`config.mk`:
```
export PLATFORM = asap7
export DESIGN_NAME = csr_access_ctrl
export DESIGN_NICKNAME = d
export VERILOG_FILES = /design/src/rtl/csr_pkg.sv /design/src/rtl/csr_rmw_alu.sv /design/src/rtl/csr_access_ctrl.sv
export SDC_FILE = /design/constraint.sdc
export NUM_CORES = 1
export LEC_CHECK = 0
export BUFFER_PORTS_ARGS = -buffer_cell BUFx4_ASAP7_75t_R
export CAP_MARGIN = 20
export CORE_MARGIN = 1.5
export CORE_UTILIZATION = 45
export CORNER = BC
export CTS_CLUSTER_DIAMETER = 20
export CTS_CLUSTER_SIZE = 25
export DETAILED_ROUTE_END_ITERATION = 8
export PLACE_DENSITY = 0.83
export SKIP_CTS_REPAIR_TIMING = 1
export SLEW_MARGIN = 20
export SYNTH_ARGS = -nofsm -noshare
export SYNTH_HDL_FRONTEND = slang
export SYNTH_SLANG_ARGS = --single-unit
```
`constraint.sdc`:
```
# times in ps, capacitances in fF
create_clock -name clock -period 480 [get_ports clock]
set_clock_uncertainty 20 [all_clocks]
set_input_delay 24 -clock clock [delete_from_list [all_inputs] [get_ports clock]]
set_output_delay 24 -clock clock [all_outputs]
set_load 1 [all_outputs]
```
`src/rtl/csr_pkg.sv`:
```
// ---------------------------------------------------------------------------
// csr_pkg
// Shared types and constants for the CSR access controller.
//   csr_op_t      : CSR instruction operation (RW / RS / RC)
//   priv_mode_t   : privilege level encoding (U / S / M)
//   ctrl_state_t  : controller FSM states
//   *_FIELD_*     : CSR address sub-fields (minimum privilege, access type)
// ---------------------------------------------------------------------------
package csr_pkg;

  typedef enum logic [1:0] {
    CSR_OP_NONE = 2'b00,
    CSR_OP_RW   = 2'b01,
    CSR_OP_RS   = 2'b10,
    CSR_OP_RC   = 2'b11
  } csr_op_t;

  typedef enum logic [1:0] {
    PRIV_U    = 2'b00,
    PRIV_S    = 2'b01,
    PRIV_RSVD = 2'b10,
    PRIV_M    = 2'b11
  } priv_mode_t;

  typedef enum logic [2:0] {
    ST_IDLE,
    ST_READ,
    ST_WRITE,
    ST_RESP,
    ST_TWRITE
  } ctrl_state_t;

  // addr[9:8] holds the lowest privilege allowed to touch the CSR
  localparam int PRIV_FIELD_HI = 9;
  localparam int PRIV_FIELD_LO = 8;
  // addr[11:10] == 2'b11 marks a read-only CSR
  localparam int ACC_FIELD_HI  = 11;
  localparam int ACC_FIELD_LO  = 10;
  localparam logic [1:0] ACC_READ_ONLY = 2'b11;

  // Set/clear operations are the ones whose write can be elided
  function automatic logic is_set_clear(input csr_op_t op);
    return (op == CSR_OP_RS) || (op == CSR_OP_RC);
  endfunction

endpackage

```
`src/rtl/csr_rmw_alu.sv`:
```
// ---------------------------------------------------------------------------
// csr_rmw_alu
// Combinational read-modify-write unit for CSR instructions.
// Ports:
//   i_op        in  2     operation (csr_op_t encoding)
//   i_old       in  XLEN  current CSR value
//   i_src       in  XLEN  source operand (rs1 value or zero-extended imm)
//   i_src_zero  in  1     source register index / immediate is zero
//   o_new       out XLEN  value to write back
//   o_suppress  out 1     write must not happen (RS/RC with zero source)
// ---------------------------------------------------------------------------
module csr_rmw_alu
  import csr_pkg::*;
#(
  parameter int XLEN = 32
) (
  input  logic [1:0]      i_op,
  input  logic [XLEN-1:0] i_old,
  input  logic [XLEN-1:0] i_src,
  input  logic            i_src_zero,
  output logic [XLEN-1:0] o_new,
  output logic            o_suppress
);

  csr_op_t w_op;
  assign w_op = csr_op_t'(i_op);

  always_comb begin
    o_new = i_src;
    case (w_op)
      CSR_OP_RS: o_new = i_old | i_src;
      CSR_OP_RC: o_new = i_old & ~i_src;
      default:   o_new = i_src;
    endcase
  end

  // Suppression is keyed on the source *index* being zero, not on the value
  assign o_suppress = is_set_clear(w_op) && i_src_zero;

endmodule

```
`src/rtl/csr_access_ctrl.sv`:
```
// ---------------------------------------------------------------------------
// csr_access_ctrl
// Sequences CSR instructions (read, legality check, read-modify-write,
// response) against a CSR file, and optionally accepts direct writes from a
// trap unit which take priority over instructions when both arrive in IDLE.
//
// Configuration macro: CSR_TRAP_PORT_EN
//   defined   -> trap write port and TWRITE state are active
//   undefined -> trap_ready tied low, trap inputs ignored
//
// Ports:
//   clock, reset                 rising-edge clock, async active-high reset
//   instr_valid / instr_ready    instruction request handshake
//   instr_op, instr_use_imm, instr_imm, instr_rs1_val, instr_rs1_is_x0,
//   instr_addr, instr_priv       instruction fields
//   resp_valid / resp_ready      response handshake
//   resp_rdata, resp_illegal     old CSR value (0 if illegal), illegal flag
//   trap_valid / trap_ready, trap_addr, trap_wdata   trap-unit write port
//   csr_rd_en, csr_wr_en, csr_addr, csr_wdata        CSR file control
//   csr_rdata, csr_exists        CSR file read data / implemented flag
// ---------------------------------------------------------------------------
module csr_access_ctrl
  import csr_pkg::*;
#(
  parameter int XLEN       = 32,
  parameter int CSR_ADDR_W = 12
) (
  input  logic                  clock,
  input  logic                  reset,
  input  logic                  instr_valid,
  output logic                  instr_ready,
  input  logic [1:0]            instr_op,
  input  logic                  instr_use_imm,
  input  logic [4:0]            instr_imm,
  input  logic [XLEN-1:0]       instr_rs1_val,
  input  logic                  instr_rs1_is_x0,
  input  logic [CSR_ADDR_W-1:0] instr_addr,
  input  logic [1:0]            instr_priv,
  output logic                  resp_valid,
  input  logic                  resp_ready,
  output logic [XLEN-1:0]       resp_rdata,
  output logic                  resp_illegal,
  input  logic                  trap_valid,
  output logic                  trap_ready,
  input  logic [CSR_ADDR_W-1:0] trap_addr,
  input  logic [XLEN-1:0]       trap_wdata,
  output logic                  csr_rd_en,
  output logic                  csr_wr_en,
  output logic [CSR_ADDR_W-1:0] csr_addr,
  output logic [XLEN-1:0]       csr_wdata,
  input  logic [XLEN-1:0]       csr_rdata,
  input  logic                  csr_exists
);

  ctrl_state_t           r_state;
  logic                  r_csr_rd_en;
  logic                  r_csr_wr_en;
  logic [CSR_ADDR_W-1:0] r_csr_addr;
  logic [XLEN-1:0]       r_csr_wdata;
  logic                  r_resp_valid;
  logic [XLEN-1:0]       r_resp_rdata;
  logic                  r_resp_illegal;
  logic [1:0]            r_op;
  logic [1:0]            r_priv;
  logic [XLEN-1:0]       r_src;
  logic                  r_src_zero;

  logic                  w_idle;
  logic                  w_acc_instr;
  logic [XLEN-1:0]       w_new_val;
  logic                  w_suppress;
  logic                  w_illegal;

  // Ready is gated by reset so every output reads 0 while reset is held
  assign w_idle = (r_state == ST_IDLE) && !reset;

`ifdef CSR_TRAP_PORT_EN
  logic w_acc_trap;
  assign trap_ready  = w_idle;
  assign instr_ready = w_idle && !trap_valid;
  assign w_acc_trap  = trap_valid && w_idle;
`else
  logic w_trap_unused;
  assign trap_ready    = 1'b0;
  assign instr_ready   = w_idle;
  assign w_trap_unused = ^{trap_valid, trap_addr, trap_wdata};
`endif

  assign w_acc_instr = instr_valid && instr_ready;

  csr_rmw_alu #(.XLEN(XLEN)) u_rmw_alu (
    .i_op       (r_op),
    .i_old      (csr_rdata),
    .i_src      (r_src),
    .i_src_zero (r_src_zero),
    .o_new      (w_new_val),
    .o_suppress (w_suppress)
  );

  // Read-only violation only counts when a write would actually happen,
  // so csrrs/csrrc with a zero source remain legal reads of RO CSRs.
  assign w_illegal = !csr_exists
                  || (r_priv < r_csr_addr[PRIV_FIELD_HI:PRIV_FIELD_LO])
                  || (!w_suppress &&
                      (r_csr_addr[ACC_FIELD_HI:ACC_FIELD_LO] == ACC_READ_ONLY));

  always_ff @(posedge clock or posedge reset) begin
    if (reset) begin
      r_state        <= ST_IDLE;
      r_csr_rd_en    <= 1'b0;
      r_csr_wr_en    <= 1'b0;
      r_csr_addr     <= '0;
      r_csr_wdata    <= '0;
      r_resp_valid   <= 1'b0;
      r_resp_rdata   <= '0;
      r_resp_illegal <= 1'b0;
      r_op           <= 2'b00;
      r_priv         <= 2'b00;
      r_src          <= '0;
      r_src_zero     <= 1'b0;
    end else begin
      case (r_state)
        ST_IDLE: begin
`ifdef CSR_TRAP_PORT_EN
          if (w_acc_trap) begin
            r_state     <= ST_TWRITE;
            r_csr_wr_en <= 1'b1;
            r_csr_addr  <= trap_addr;
            r_csr_wdata <= trap_wdata;
          end else
`endif
          if (w_acc_instr) begin
            r_state     <= ST_READ;
            r_csr_rd_en <= 1'b1;
            r_csr_addr  <= instr_addr;
            r_op        <= instr_op;
            r_priv      <= instr_priv;
            r_src       <= instr_use_imm ? {{(XLEN-5){1'b0}}, instr_imm}
                                         : instr_rs1_val;
            r_src_zero  <= instr_use_imm ? (instr_imm == 5'd0)
                                         : instr_rs1_is_x0;
          end
        end
        // csr_rdata is combinational on csr_addr, so old value, legality
        // and the write-back value are all resolved at the end of READ.
        ST_READ: begin
          r_state        <= ST_WRITE;
          r_csr_rd_en    <= 1'b0;
          r_csr_wr_en    <= !w_illegal && !w_suppress;
          r_csr_wdata    <= w_new_val;
          r_resp_rdata   <= w_illegal ? '0 : csr_rdata;
          r_resp_illegal <= w_illegal;
        end
        ST_WRITE: begin
          r_state      <= ST_RESP;
          r_csr_wr_en  <= 1'b0;
          r_resp_valid <= 1'b1;
        end
        ST_RESP: begin
          if (resp_ready) begin
            r_state      <= ST_IDLE;
            r_resp_valid <= 1'b0;
          end
        end
`ifdef CSR_TRAP_PORT_EN
        ST_TWRITE: begin
          r_state     <= ST_IDLE;
          r_csr_wr_en <= 1'b0;
        end
`endif
        default: begin
          r_state     <= ST_IDLE;
          r_csr_rd_en <= 1'b0;
          r_csr_wr_en <= 1'b0;
        end
      endcase
    end
  end

  assign csr_rd_en    = r_csr_rd_en;
  assign csr_wr_en    = r_csr_wr_en;
  assign csr_addr     = r_csr_addr;
  assign csr_wdata    = r_csr_wdata;
  assign resp_valid   = r_resp_valid;
  assign resp_rdata   = r_resp_rdata;
  assign resp_illegal = r_resp_illegal;

endmodule

```
[Word-level counts from Yosys, hierarchy flattened]
Cells that the tools add are included.
Storage, ports and cells
  logic and storage cells: 58
  bits of input ports: 137
  flip-flop bits (word level): 120
Operators by class
  equal/unequal tests: 8
  mux-type cells: 12
  reductions and logical operators: 21
  order comparisons: 1
  bitwise gates (word level): 4
Operators with widths (count)
  2-to-1 mux 32 bit: 2
  one-hot mux 32 bit (2 select lines): 1
  bitwise AND 32 bit: 1
  inverter 32 bit: 1
  bitwise OR 32 bit: 1
  one-hot mux 3 bit (4 select lines): 1
  AND reduction 2 bit: 4
  == test 2 bit, second input constant: 3
  == test 3 x 2 -> 1 bit, second input constant: 2
  2-to-1 mux 3 bit: 2
  one-hot mux 1 bit (2 select lines): 3
  logical AND 1 bit: 5
  zero test 5 bit: 1
  zero test 1 bit: 4
  inequality test 2 bit, second input constant: 2
  OR reduction 2 bit: 2
  == test 3 x 1 -> 1 bit, second input constant: 1
  zero test 3 bit: 1
  logical OR 1 bit: 3
  2-to-1 mux 1 bit: 3
  less-than comparator 2 bit: 1
  nonzero test 2 bit: 1
  inverter 1 bit: 1

[Depth between registers and ports, before layout]
Gate-level depths: netlist of run 1.
  depth after elaboration: 9
  gate-level depth with buffers: 5
  depth with buffers taken out: 4

[Modules after synthesis]
A second synthesis of run 1 with hierarchy kept.
Second synthesis, totals
  cell total of the unflattened synthesis: 608
  area, all modules: 84.418 sq um
By module, submodules not included
  csr_access_ctrl: area each 76.020 sq um, seq. area each 45.111 sq um, cells an instance 504, times used 1
  csr_rmw_alu: area each 8.398 sq um, seq. area each 0.000 sq um, cells an instance 104, times used 1

[Least setup slack after synthesis of run 1]
No wires, ideal clock.
  kind: input to register
  start: input reset
  end: register r_src_zero
  cell stages on the path: 5
  path buffers: 1
  library setup time: 6.7 ps
  data arrival time: 395.0 ps
  setup slack: 58.3 ps
  data required time: 453.3 ps
  path through: INVx1 AND4x1 BUFx2 OA211x2 AOI21x1
On the way
  cells in the longest elaborated chain, start to end: 4
RTL lines
  start, declared: line csr_access_ctrl.sv:29  | input logic reset,
  zero test 1 bit (no line)
  logical AND 1 bit: line csr_access_ctrl.sv:75  | assign w_idle = (r_state == ST_IDLE) && !reset;
  logical AND 1 bit: line csr_access_ctrl.sv:89  | assign w_acc_instr = instr_valid && instr_ready;
  AND reduction 2 bit (no line)
  end signal, assigned: line csr_access_ctrl.sv:140  | r_src_zero <= instr_use_imm ? (instr_imm == 5'd0)
  end, declared: line csr_access_ctrl.sv:66  | logic r_src_zero;
No other way between the ends.
A chain may end at the register's enable or synchronous reset.

[Worst setup path in the final report of run 1]
  start: register r_state[0]
  end: register r_resp_rdata[14], in the netlist resp_rdata[14]
On the way
  cells in the longest elaborated chain, start to end: 1
RTL lines
  start, declared: line csr_access_ctrl.sv:55  | ctrl_state_t r_state;
  start signal, assigned: line csr_access_ctrl.sv:109  | r_state <= ST_IDLE;
  start signal, assigned: line csr_access_ctrl.sv:133  | r_state <= ST_READ;
  start signal, assigned: line csr_access_ctrl.sv:147  | r_state <= ST_WRITE;
  == test 3 x 1 -> 1 bit: line csr_access_ctrl.sv:122  | case (r_state)
  end signal, assigned: line csr_access_ctrl.sv:151  | r_resp_rdata <= w_illegal ? '0 : csr_rdata;
  end, declared: line csr_access_ctrl.sv:61  | logic [XLEN-1:0] r_resp_rdata;
No other way between the ends.

==> results of run 1 <==
-- placed cells by master, fill, tap and decap left out, drive strengths merged --
cell type    n
AND2         2
AND3        64
AND4         1
AO21        30
AO22        32
AO32         1
AOI21        7
BUF        405
DFFASRHQN  119
INV        124
NAND2       11
NOR2        36
OA21        77
OA211        7
OA33         1
OR2         15
OR3         34
OR4          1
TIEHI      119
TIELO        1
-- routing by layer --
layer	wire length [µm]	GRT usage (%)
M2	732	18.5
M3	1150	16.1
M6	0	0
M7	0	0
M5	116	3.78
M4	346	5.32
-- power by group through the flow --
stage	Combinational [mW]	Sequential, mW	Clock, mW
floorplan	0.702	0.762	0
global placement	1.00	0.764	0
detailed placement	1.01	0.769	0
CTS	1.01	0.762	0.476
global route	1.12	0.774	0.490
finish	1.08	0.763	0.477
-- through the flow --
| stage | cells | total power, mW | utilization (%) | area [µm²] |
|---|---|---|---|---|
| detailed placement | 956 | 1.78 | 58.4 | 108 |
| CTS | 987 | 2.25 | 61.5 | 114 |
| floorplan | 720 | 1.46 | - | 90.3 |
| finish | 1187 | 2.32 | 69.4 | 128 |
| global route | 1187 | 2.39 | 69.4 | 128 |
| global placement | 956 | 1.76 | 58.4 | 108 |
-- final cells by class --
type                    count  area [µm²]
inverters                 121        5.32
repair buffers            377        32.6
flip-flops and latches    119        45.1
well taps                 100        2.92
tie cells                 120        5.25
clock buffers              28        5.45
fillers                   796        56.7
multi-input cells         319        31.5
clock inverters             3       0.248
-- registers in the layout, indices dropped and copies added (netlist names), 2 cells and up --
signal / cells
r_state: 2
csr_wdata: 32
resp_rdata: 32
r_src: 32
r_priv: 2
csr_addr: 12
r_op: 2
-- kinds of logic (layout without fill, tap and decap cells) --
logic type	count (synthesis)	count (layout)	share of synthesized area, %
buffers and inverters	162	529	10.0
other	2	120	0.103
and+or+nand+nor	164	164	16.9
DFF	119	119	53.0
AOI/OAI and AO/OA	155	155	20.0
-- how the worst max path moves through the flow --
stage / start / to / slack (ps) / cells after the start
floorplan: reset / r_src_zero / 58 / 5
global placement: r_state[0] / resp_rdata[20] / 191 / 3
detailed placement: r_state[0] / resp_rdata[17] / 192 / 3
CTS: r_state[0] / resp_rdata[17] / 189 / 3
global route: r_state[0] / resp_rdata[14] / 171 / 3
finish: r_state[0] / resp_rdata[14] / 176 / 3
-- critical path: stages (launching register included) --
cell         delay [ps]
DFFASRHQNx1          53
INVx2                48
NAND2x2             102
AO22x2               41
==> impl_results.md, run 1 <==
* Run status: finished with violations
* Failing checks: negative hold slack
* GRT Total Usage at 8.81%
* TNS Setup at 0 ps
* # port buffers at 172
* Final setup viols at 0
* Pwr/cell area at 18000 nW/µm²
* Min Tclk post-route at 304 ps
* # diodes at 0
* Switch share at 31.8%
* Die span in x at 16.8 µm
* Number of nets in the layout at 1212
* DRC viols at 0
* Routed Antenna Nets at 0
* P_leak at 69.3 nW
* Total iterations of the first detailed-routing run at 4
* Row cnt at 50
* Slew @ Worst Pin at 219 ps
* Wirelength, routed at 2350 µm
* CTS Buffer Depth at 2
* CTS tree: built
* Int Power at 1.58 mW
* Die Ht at 16.8 µm
* Cell count after synthesis at 602
* Primary FF master, synth: DFFASRHQNx1
* Synth Register Bits at 119
* Starting Density at 46.0%
* Clock sinks at 119
* Netlist cell types at 25
* Initial drt markers at 207
* CP max FO at 68
* Sequential power share at 33.0%
* Worst Setup End Kind: flip-flop
* Skew-Pair Late Insertion Delay at 62 ps
* Sequential share of the synthesized area at 53.0%
* Most frequent cells after synthesis: INVx1, DFFASRHQNx1, OA21x2
* Max-cap violations at 0
* Largest area contributor in the netlist: DFFASRHQNx1
* Yosys warns at 1
* Post-placement setup slack at 192 ps
* Worst EP arrival at 329 ps
* Worst Hold Path EP: r_src[24]
* Die area at 281 µm²
* Placer Congestion at 0.534
* CTS clock-pin slew for the worst setup and hold paths at 11 ps
* Synth area leaders: DFFASRHQNx1, OA21x2, AND3x1, INVx1, AO22x2
* P_sw at 0.737 mW
* Maximum clock frequency at 3.28 GHz
* Area of the mapped netlist at 85.2 µm²
* Worst Hold Class: in2reg
* Relative slew slack at 31.5%
* Reg2reg start: r_state[0]
* Combinational power share at 46.4%
* Routed WL per cell at 1.98 µm
* Syn Area/Cell at 0.141 µm²
* Hold depth at 3
* Vias/cell at 6.35
* Post-DP HPWL at 1400 µm
* Final setup margin at 176 ps
* Largest net degree at the start of global routing at 120
* Vias in the first global route at 6016
* Hold_ws at -27.9 ps
* Via Count at 7533
* CTS root buf: BUFx4
* Req. time, crit path at 505 ps
* Maximum vdd drop at 4.91 mV
* Worst hold start: instr_rs1_val[24]
* H-tree depth at 4
* Post-synth top area share at 53.0%
* Pins Over Slew Limit at 0
* Placeable Area at 185 µm²
* First-pass GRT wire length at 3140 µm
* Reg2reg end: resp_rdata[14]
* R2R cell count at 3
* CTS Buf Count at 17
* Count leader, synth: INVx1
* Area grow syn2layout at 50.8%
* Top Ports at 219
* Async S/R FF share, synth at 100%
* Clock power share at 20.6%
* Worst reg2reg setup slack at 176 ps
* Final period util at 63.4%
* Final hold viol count at 85
* Worst setup SP type: flip-flop
* Total gr overflow at 0
* CP Class: reg2reg
* Layout cell share with drive strength beyond 1 at 50.0%
* RSZ-0062 raised after global routing: no
Power figures use the tool's default switching activity.
==> run 2, diff against run 1 <==
- clock period: 480 -> 320 ps (I/O delays scaled with it)
==> run 2 against run 1 <==
The flow still finishes with violations (negative hold slack). Cell count increased by 0.67%. Power increased by 53%. Non-clock buffer count increased by 8. Flip-flop and latch count stayed put. Sequential share of layout area decreased by 0.13 points. First-iteration DRC count down 28%. Critical path type unchanged. Largest cell class unchanged.
==> impl_results.md, run 2 (synthesis gave the netlist of run 1 again) <==
* P_sw at 1.13 mW
* Starting Density at 46.0%
* Maximum clock frequency at 3.45 GHz
* Worst reg2reg setup slack at 30 ps
* Layout cell share with drive strength beyond 1 at 50.3%
* Initial drt markers at 149
* Die area at 281 µm²
* Slew @ Worst Pin at 166 ps
* Total iterations of the first detailed-routing run at 4
* H-tree depth at 4
* Final setup margin at 29.9 ps
* Post-DP HPWL at 1480 µm
* Largest net degree at the start of global routing at 120
* Worst setup SP type: flip-flop
* CP Class: reg2reg
* Failing checks: negative hold slack
* Row cnt at 50
* Skew-Pair Late Insertion Delay at 60 ps
* Pins Over Slew Limit at 0
* R2R cell count at 7
* Placeable Area at 185 µm²
* Worst EP arrival at 317 ps
* Vias/cell at 6.16
* Clock power share at 19.1%
* First-pass GRT wire length at 3120 µm
* Relative slew slack at 48.0%
* Die span in x at 16.8 µm
* Routed length on M2 at 744 µm
* Reg2reg start: r_state[1]
* Worst hold start: csr_rdata[31]
* Routed Antenna Nets at 0
* Maximum vdd drop at 7.41 mV
* CTS Buffer Depth at 2
* Final period util at 90.7%
* Run status: finished with violations
* DR WL M3 at 1140 µm
* Pwr/cell area at 27500 nW/µm²
* DRC viols at 0
* M4 routed WL at 285 µm
* P_leak at 69.3 nW
* Clock sinks at 119
* TNS Setup at 0 ps
* Hold depth at 3
* Switch share at 31.8%
* Final setup viols at 0
* Via Count at 7366
* CP max FO at 50
* Worst Setup End Kind: flip-flop
* Reg2reg end: csr_addr[0]
* Most common cell after layout, fill and taps aside: BUFx2
* Area grow syn2layout at 51.4%
* Max-cap violations at 0
* Most frequent cells in the layout: BUFx2, BUFx4, INVx1, DFFASRHQNx1, TIEHIx1
* Total gr overflow at 0
* Hold_ws at -36.1 ps
* Die Ht at 16.8 µm
* Worst Hold Path EP: resp_rdata[31]
* # port buffers at 172
* Worst Hold Class: in2reg
* # diodes at 0
* Sequential power share at 32.5%
* Wirelength, routed at 2290 µm
* Top Ports at 219
* GRT Total Usage at 8.81%
* Combinational power share at 48.5%
* Post-placement setup slack at 60.1 ps
* CTS Buf Count at 17
* Routed WL per cell at 1.92 µm
* CTS clock-pin slew for the worst setup and hold paths at 12 ps
* Min Tclk post-route at 290 ps
* Req. time, crit path at 347 ps
* Placer Congestion at 0.532
* Vias in the first global route at 5949
* Number of nets in the layout at 1220
* Final hold viol count at 164
* RSZ-0062 raised after global routing: no
* CTS tree: built
* Int Power at 2.42 mW
* CTS root buf: BUFx4
-- run 2: cell type report --
| class | instances | area (µm²) |
|---|---|---|
| tie | 120 | 5.25 |
| clock buffer | 26 | 5.02 |
| timing repair buffer | 385 | 33.4 |
| clock inverter | 5 | 0.379 |
| fill | 860 | 56.2 |
| multi-input combinational | 319 | 31.5 |
| tap | 100 | 2.92 |
| sequential | 119 | 45.1 |
| inverter | 121 | 5.32 |
-- run 2: per-layer routing --
metal,global-route usage [%],vias to the layer above,share of wire (%)
M2,18.2,3885,32
M4,4.10,125,12
M3,16.9,561,50
M7,0,-,0
M6,0,0,0
M1,-,2795,-
M5,4.35,0,5.4
-- run 2: how the worst max path moves through the flow --
| stage | startpoint | to | slack [ps] | cells past startpoint |
|---|---|---|---|---|
| detailed placement | r_state[1] | r_src_zero | 60 | 5 |
| CTS | r_state[1] | r_src[1] | 58 | 5 |
| finish | r_state[1] | csr_addr[0] | 30 | 7 |
| global route | r_state[1] | csr_addr[0] | 21 | 7 |
| floorplan | reset | r_src_zero | 47 | 5 |
| global placement | r_state[1] | r_src[1] | 60 | 5 |
-- run 2: stage by stage --
step / hold slack [ps] / total power, mW / cells / area [µm²] / util [%]
floorplan: 0.884 / 2.19 / 720 / 90.4 / -
global route: -38.9 / 3.66 / 1195 / 129 / 69.6
finish: -36.1 / 3.54 / 1195 / 129 / 69.6
detailed placement: 18.2 / 2.67 / 963 / 109 / 58.8
CTS: -46.2 / 3.35 / 994 / 114 / 61.7
global placement: 17.9 / 2.65 / 963 / 109 / 58.8
-- run 2: critical path: stages (launching register included) --
cell and delay [ps]:
DFFASRHQNx1 74, NAND2x1 31, OR3x1 17, BUFx3 40
OR2x2 29, BUFx2 13, OA21x2 15, BUFx2 13
-- run 2: power by group through the flow --
stage	Clock, mW	Combinational [mW]	Sequential (mW)
global placement	0	1.50	1.15
finish	0.675	1.72	1.15
detailed placement	0	1.51	1.16
CTS	0.678	1.52	1.15
floorplan	0	1.05	1.14
global route	0.700	1.79	1.17
==> run 3, diff against run 2 <==
--- a/config.mk
+++ b/config.mk
@@ -6,4 +6,5 @@
 export NUM_CORES = 1
 export LEC_CHECK = 0
+export ABC_AREA = 1
 export BUFFER_PORTS_ARGS = -buffer_cell BUFx4_ASAP7_75t_R
 export CAP_MARGIN = 20
@@ -14,5 +15,5 @@
 export CTS_CLUSTER_SIZE = 25
 export DETAILED_ROUTE_END_ITERATION = 8
-export PLACE_DENSITY = 0.83
+export PLACE_DENSITY = 0.82
 export SKIP_CTS_REPAIR_TIMING = 1
 export SLEW_MARGIN = 20
--- a/constraint.sdc
+++ b/constraint.sdc
@@ -4,3 +4,3 @@
 set_input_delay 16 -clock clock [delete_from_list [all_inputs] [get_ports clock]]
 set_output_delay 16 -clock clock [all_outputs]
-set_load 1 [all_outputs]
+set_load 5 [all_outputs]
==> run 3 against run 2 <==
The flow still finishes with violations (negative hold slack). Sequential power fell by 10%. Cell count rose by 9.1%. Global-route usage fell by 0.25 points. Setup slack got worse by 19 ps. Critical path depth did not move. Power rose by 3.8%. Clock power fell by 4.9%. Routed wire length rose by 4.1%. Critical endpoint is now r_src[21]. Largest cell class unchanged. Largest power group unchanged.
==> impl_results.md, run 3 <==
* Most frequent cells after synthesis: INVx1, DFFASRHQNx1, OAI21x1
* Top Ports at 219
* DR WL M3 at 1230 µm
* Routed length on M2 at 779 µm
* Die Ht at 17.3 µm
* Sequential share of the synthesized area at 48.9%
* DRC viols at 0
* Synth Register Bits at 119
* TNS Setup at 0 ps
* P_leak at 66.5 nW
* Netlist cell types at 20
* Worst Setup End Kind: flip-flop
* Post-DP HPWL at 1450 µm
* Reg2reg start: r_state[1]
* Worst Hold Path EP: r_src[0]
* Final hold viol count at 137
* Largest area contributor in the netlist: DFFASRHQNx1
* Starting Density at 46.0%
* CP Class: reg2reg
* Slew @ Worst Pin at 261 ps
* Primary FF master, synth: DFFASRHQNx1
* Failing checks: negative hold slack
* Min Tclk post-route at 309 ps
* Vias in the first global route at 6289
* Post-placement setup slack at 77.0 ps
* Routed Antenna Nets at 0
* Placeable Area at 200 µm²
* Max-cap violations at 0
* Wirelength, routed at 2390 µm
* Total gr overflow at 0
* Initial drt markers at 130
* Most frequent cells in the layout: BUFx2, BUFx4, INVx1
* Largest net degree at the start of global routing at 120
* Placer Congestion at 0.547
* Final setup viols at 0
* First-pass GRT wire length at 3260 µm
* CP max FO at 57
* Worst Hold Class: in2reg
* CTS root buf: BUFx4
* R2R cell count at 7
* Most common cell after layout, fill and taps aside: BUFx2
* RSZ-0062 raised after global routing: no
* Final setup margin at 11.2 ps
* Cell count after synthesis at 689
* Yosys warns at 1
* Maximum clock frequency at 3.24 GHz
* Number of nets in the layout at 1326
* H-tree depth at 4
* Worst reg2reg setup slack at 11 ps
* CTS Buffer Depth at 2
* Crit. Startpoint: r_state[1]
* Via Count at 7646
* Row cnt at 52
* Layout cell share with drive strength beyond 1 at 36.8%
* Post-synth top area share at 48.9%
* # port buffers at 172
* Total iterations of the first detailed-routing run at 4
* CTS tree: built
* # diodes at 0
* CTS clock-pin slew for the worst setup and hold paths at 10 ps
* Hold_ws at -44.4 ps
* Final period util at 96.5%
* Area grow syn2layout at 48.5%
* Syn Area/Cell at 0.134 µm²
* CTS Buf Count at 17
* Worst setup SP type: flip-flop
* Hold depth at 3
* GRT Total Usage at 8.56%
* Run status: finished with violations
* Die area at 300 µm²
* Async S/R FF share, synth at 100%
* Vias/cell at 5.86
* Reg2reg end: r_src[21]
* Die span in x at 17.3 µm
* Worst hold start: instr_rs1_val[0]
* Synth area leaders: DFFASRHQNx1, OAI21x1, INVx1, NAND2x1, AO21x1
* M4 routed WL at 269 µm
* Worst EP arrival at 344 ps
* Pins Over Slew Limit at 0
* Maximum vdd drop at 8.92 mV
* Area of the mapped netlist at 92.2 µm²
* Clock sinks at 119
* Relative slew slack at 18.3%
* Pwr/cell area at 26900 nW/µm²
* Req. time, crit path at 355 ps
* Count leader, synth: INVx1
* Routed WL per cell at 1.83 µm
* Skew-Pair Late Insertion Delay at 61 ps
## run 3: cell count changes in the layout (fill, tap and decap cells not counted), sizes merged, moves of 31 or more
cell	previous run	this run
OAI21	0	115
AOI21	7	38
AO22	32	0
AND3	64	1
AO21	30	68
OA21	77	0
NAND2	11	86
INV	126	178
OR3	34	0
## run 3: worst max-delay path by stage
stage                  end  cells past startpoint  slack, ps
3_5_place_dp     r_src[11]                      6         77
4_1_cts        instr_ready                      3         67
5_1_grt          r_src[21]                      7         17
6_report         r_src[21]                      7         11
2_1_floorplan    r_src[10]                      7         13
3_3_place_gp     r_src[10]                      6         75
## run 3: cells by family (layout without fill, tap and decap cells)
logic type	count (synthesis)	count (layout)	share of synthesized area (%)
other cells	2	120	0.0949
simple gates	136	136	13.1
flops	119	119	48.9
compound gates	222	222	26.0
buf+inv	210	603	11.8
## run 3: stage by stage
| stage | cells | instance area, µm² | hold slack (ps) | util, % | power [mW] |
|---|---|---|---|---|---|
| floorplan | 807 | 97.3 | -3.36 | - | 2.41 |
| global placement | 1054 | 116 | 14.6 | 57.8 | 2.84 |
| detailed placement | 1054 | 116 | 14.8 | 57.8 | 2.86 |
| CTS | 1084 | 121 | -50.5 | 60.4 | 3.50 |
| global route | 1304 | 137 | -47.0 | 68.4 | 3.81 |
| finish | 1304 | 137 | -44.4 | 68.4 | 3.68 |
## run 3: per-layer routing
metal / track usage [%] / vias up / share of wire [%]
M1: - / 2971 / -
M2: 18.4 / 4101 / 33
M3: 16.4 / 469 / 52
M4: 4.02 / 105 / 11
M5: 3.39 / 0 / 4.4
M6: 0 / 0 / 0
M7: 0 / - / 0
## run 3: layout make-up
type / instances / area [µm²]
tie: 120 / 5.25
timing repair buffer: 401 / 34.7
tap: 104 / 3.03
inverter: 172 / 7.57
clock buffer: 24 / 4.61
fill: 1000 / 63.3
multi-input combinational: 358 / 36.1
sequential: 119 / 45.1
clock inverter: 6 / 0.467
## run 3: worst max-delay path: stages (launching register included)
cell and delay (ps):
DFFASRHQNx1 45, BUFx3 42, AND3x1 37, NAND2x2 11, BUFx6f 22, NAND2x1 35
OAI21x1 12, BUFx2 19
## run 3: where the power goes
group          internal, mW  switching (mW)  total (mW)
registers             0.897           0.136        1.03
clock network         0.405           0.237       0.642
logic                 0.842            1.16        2.00
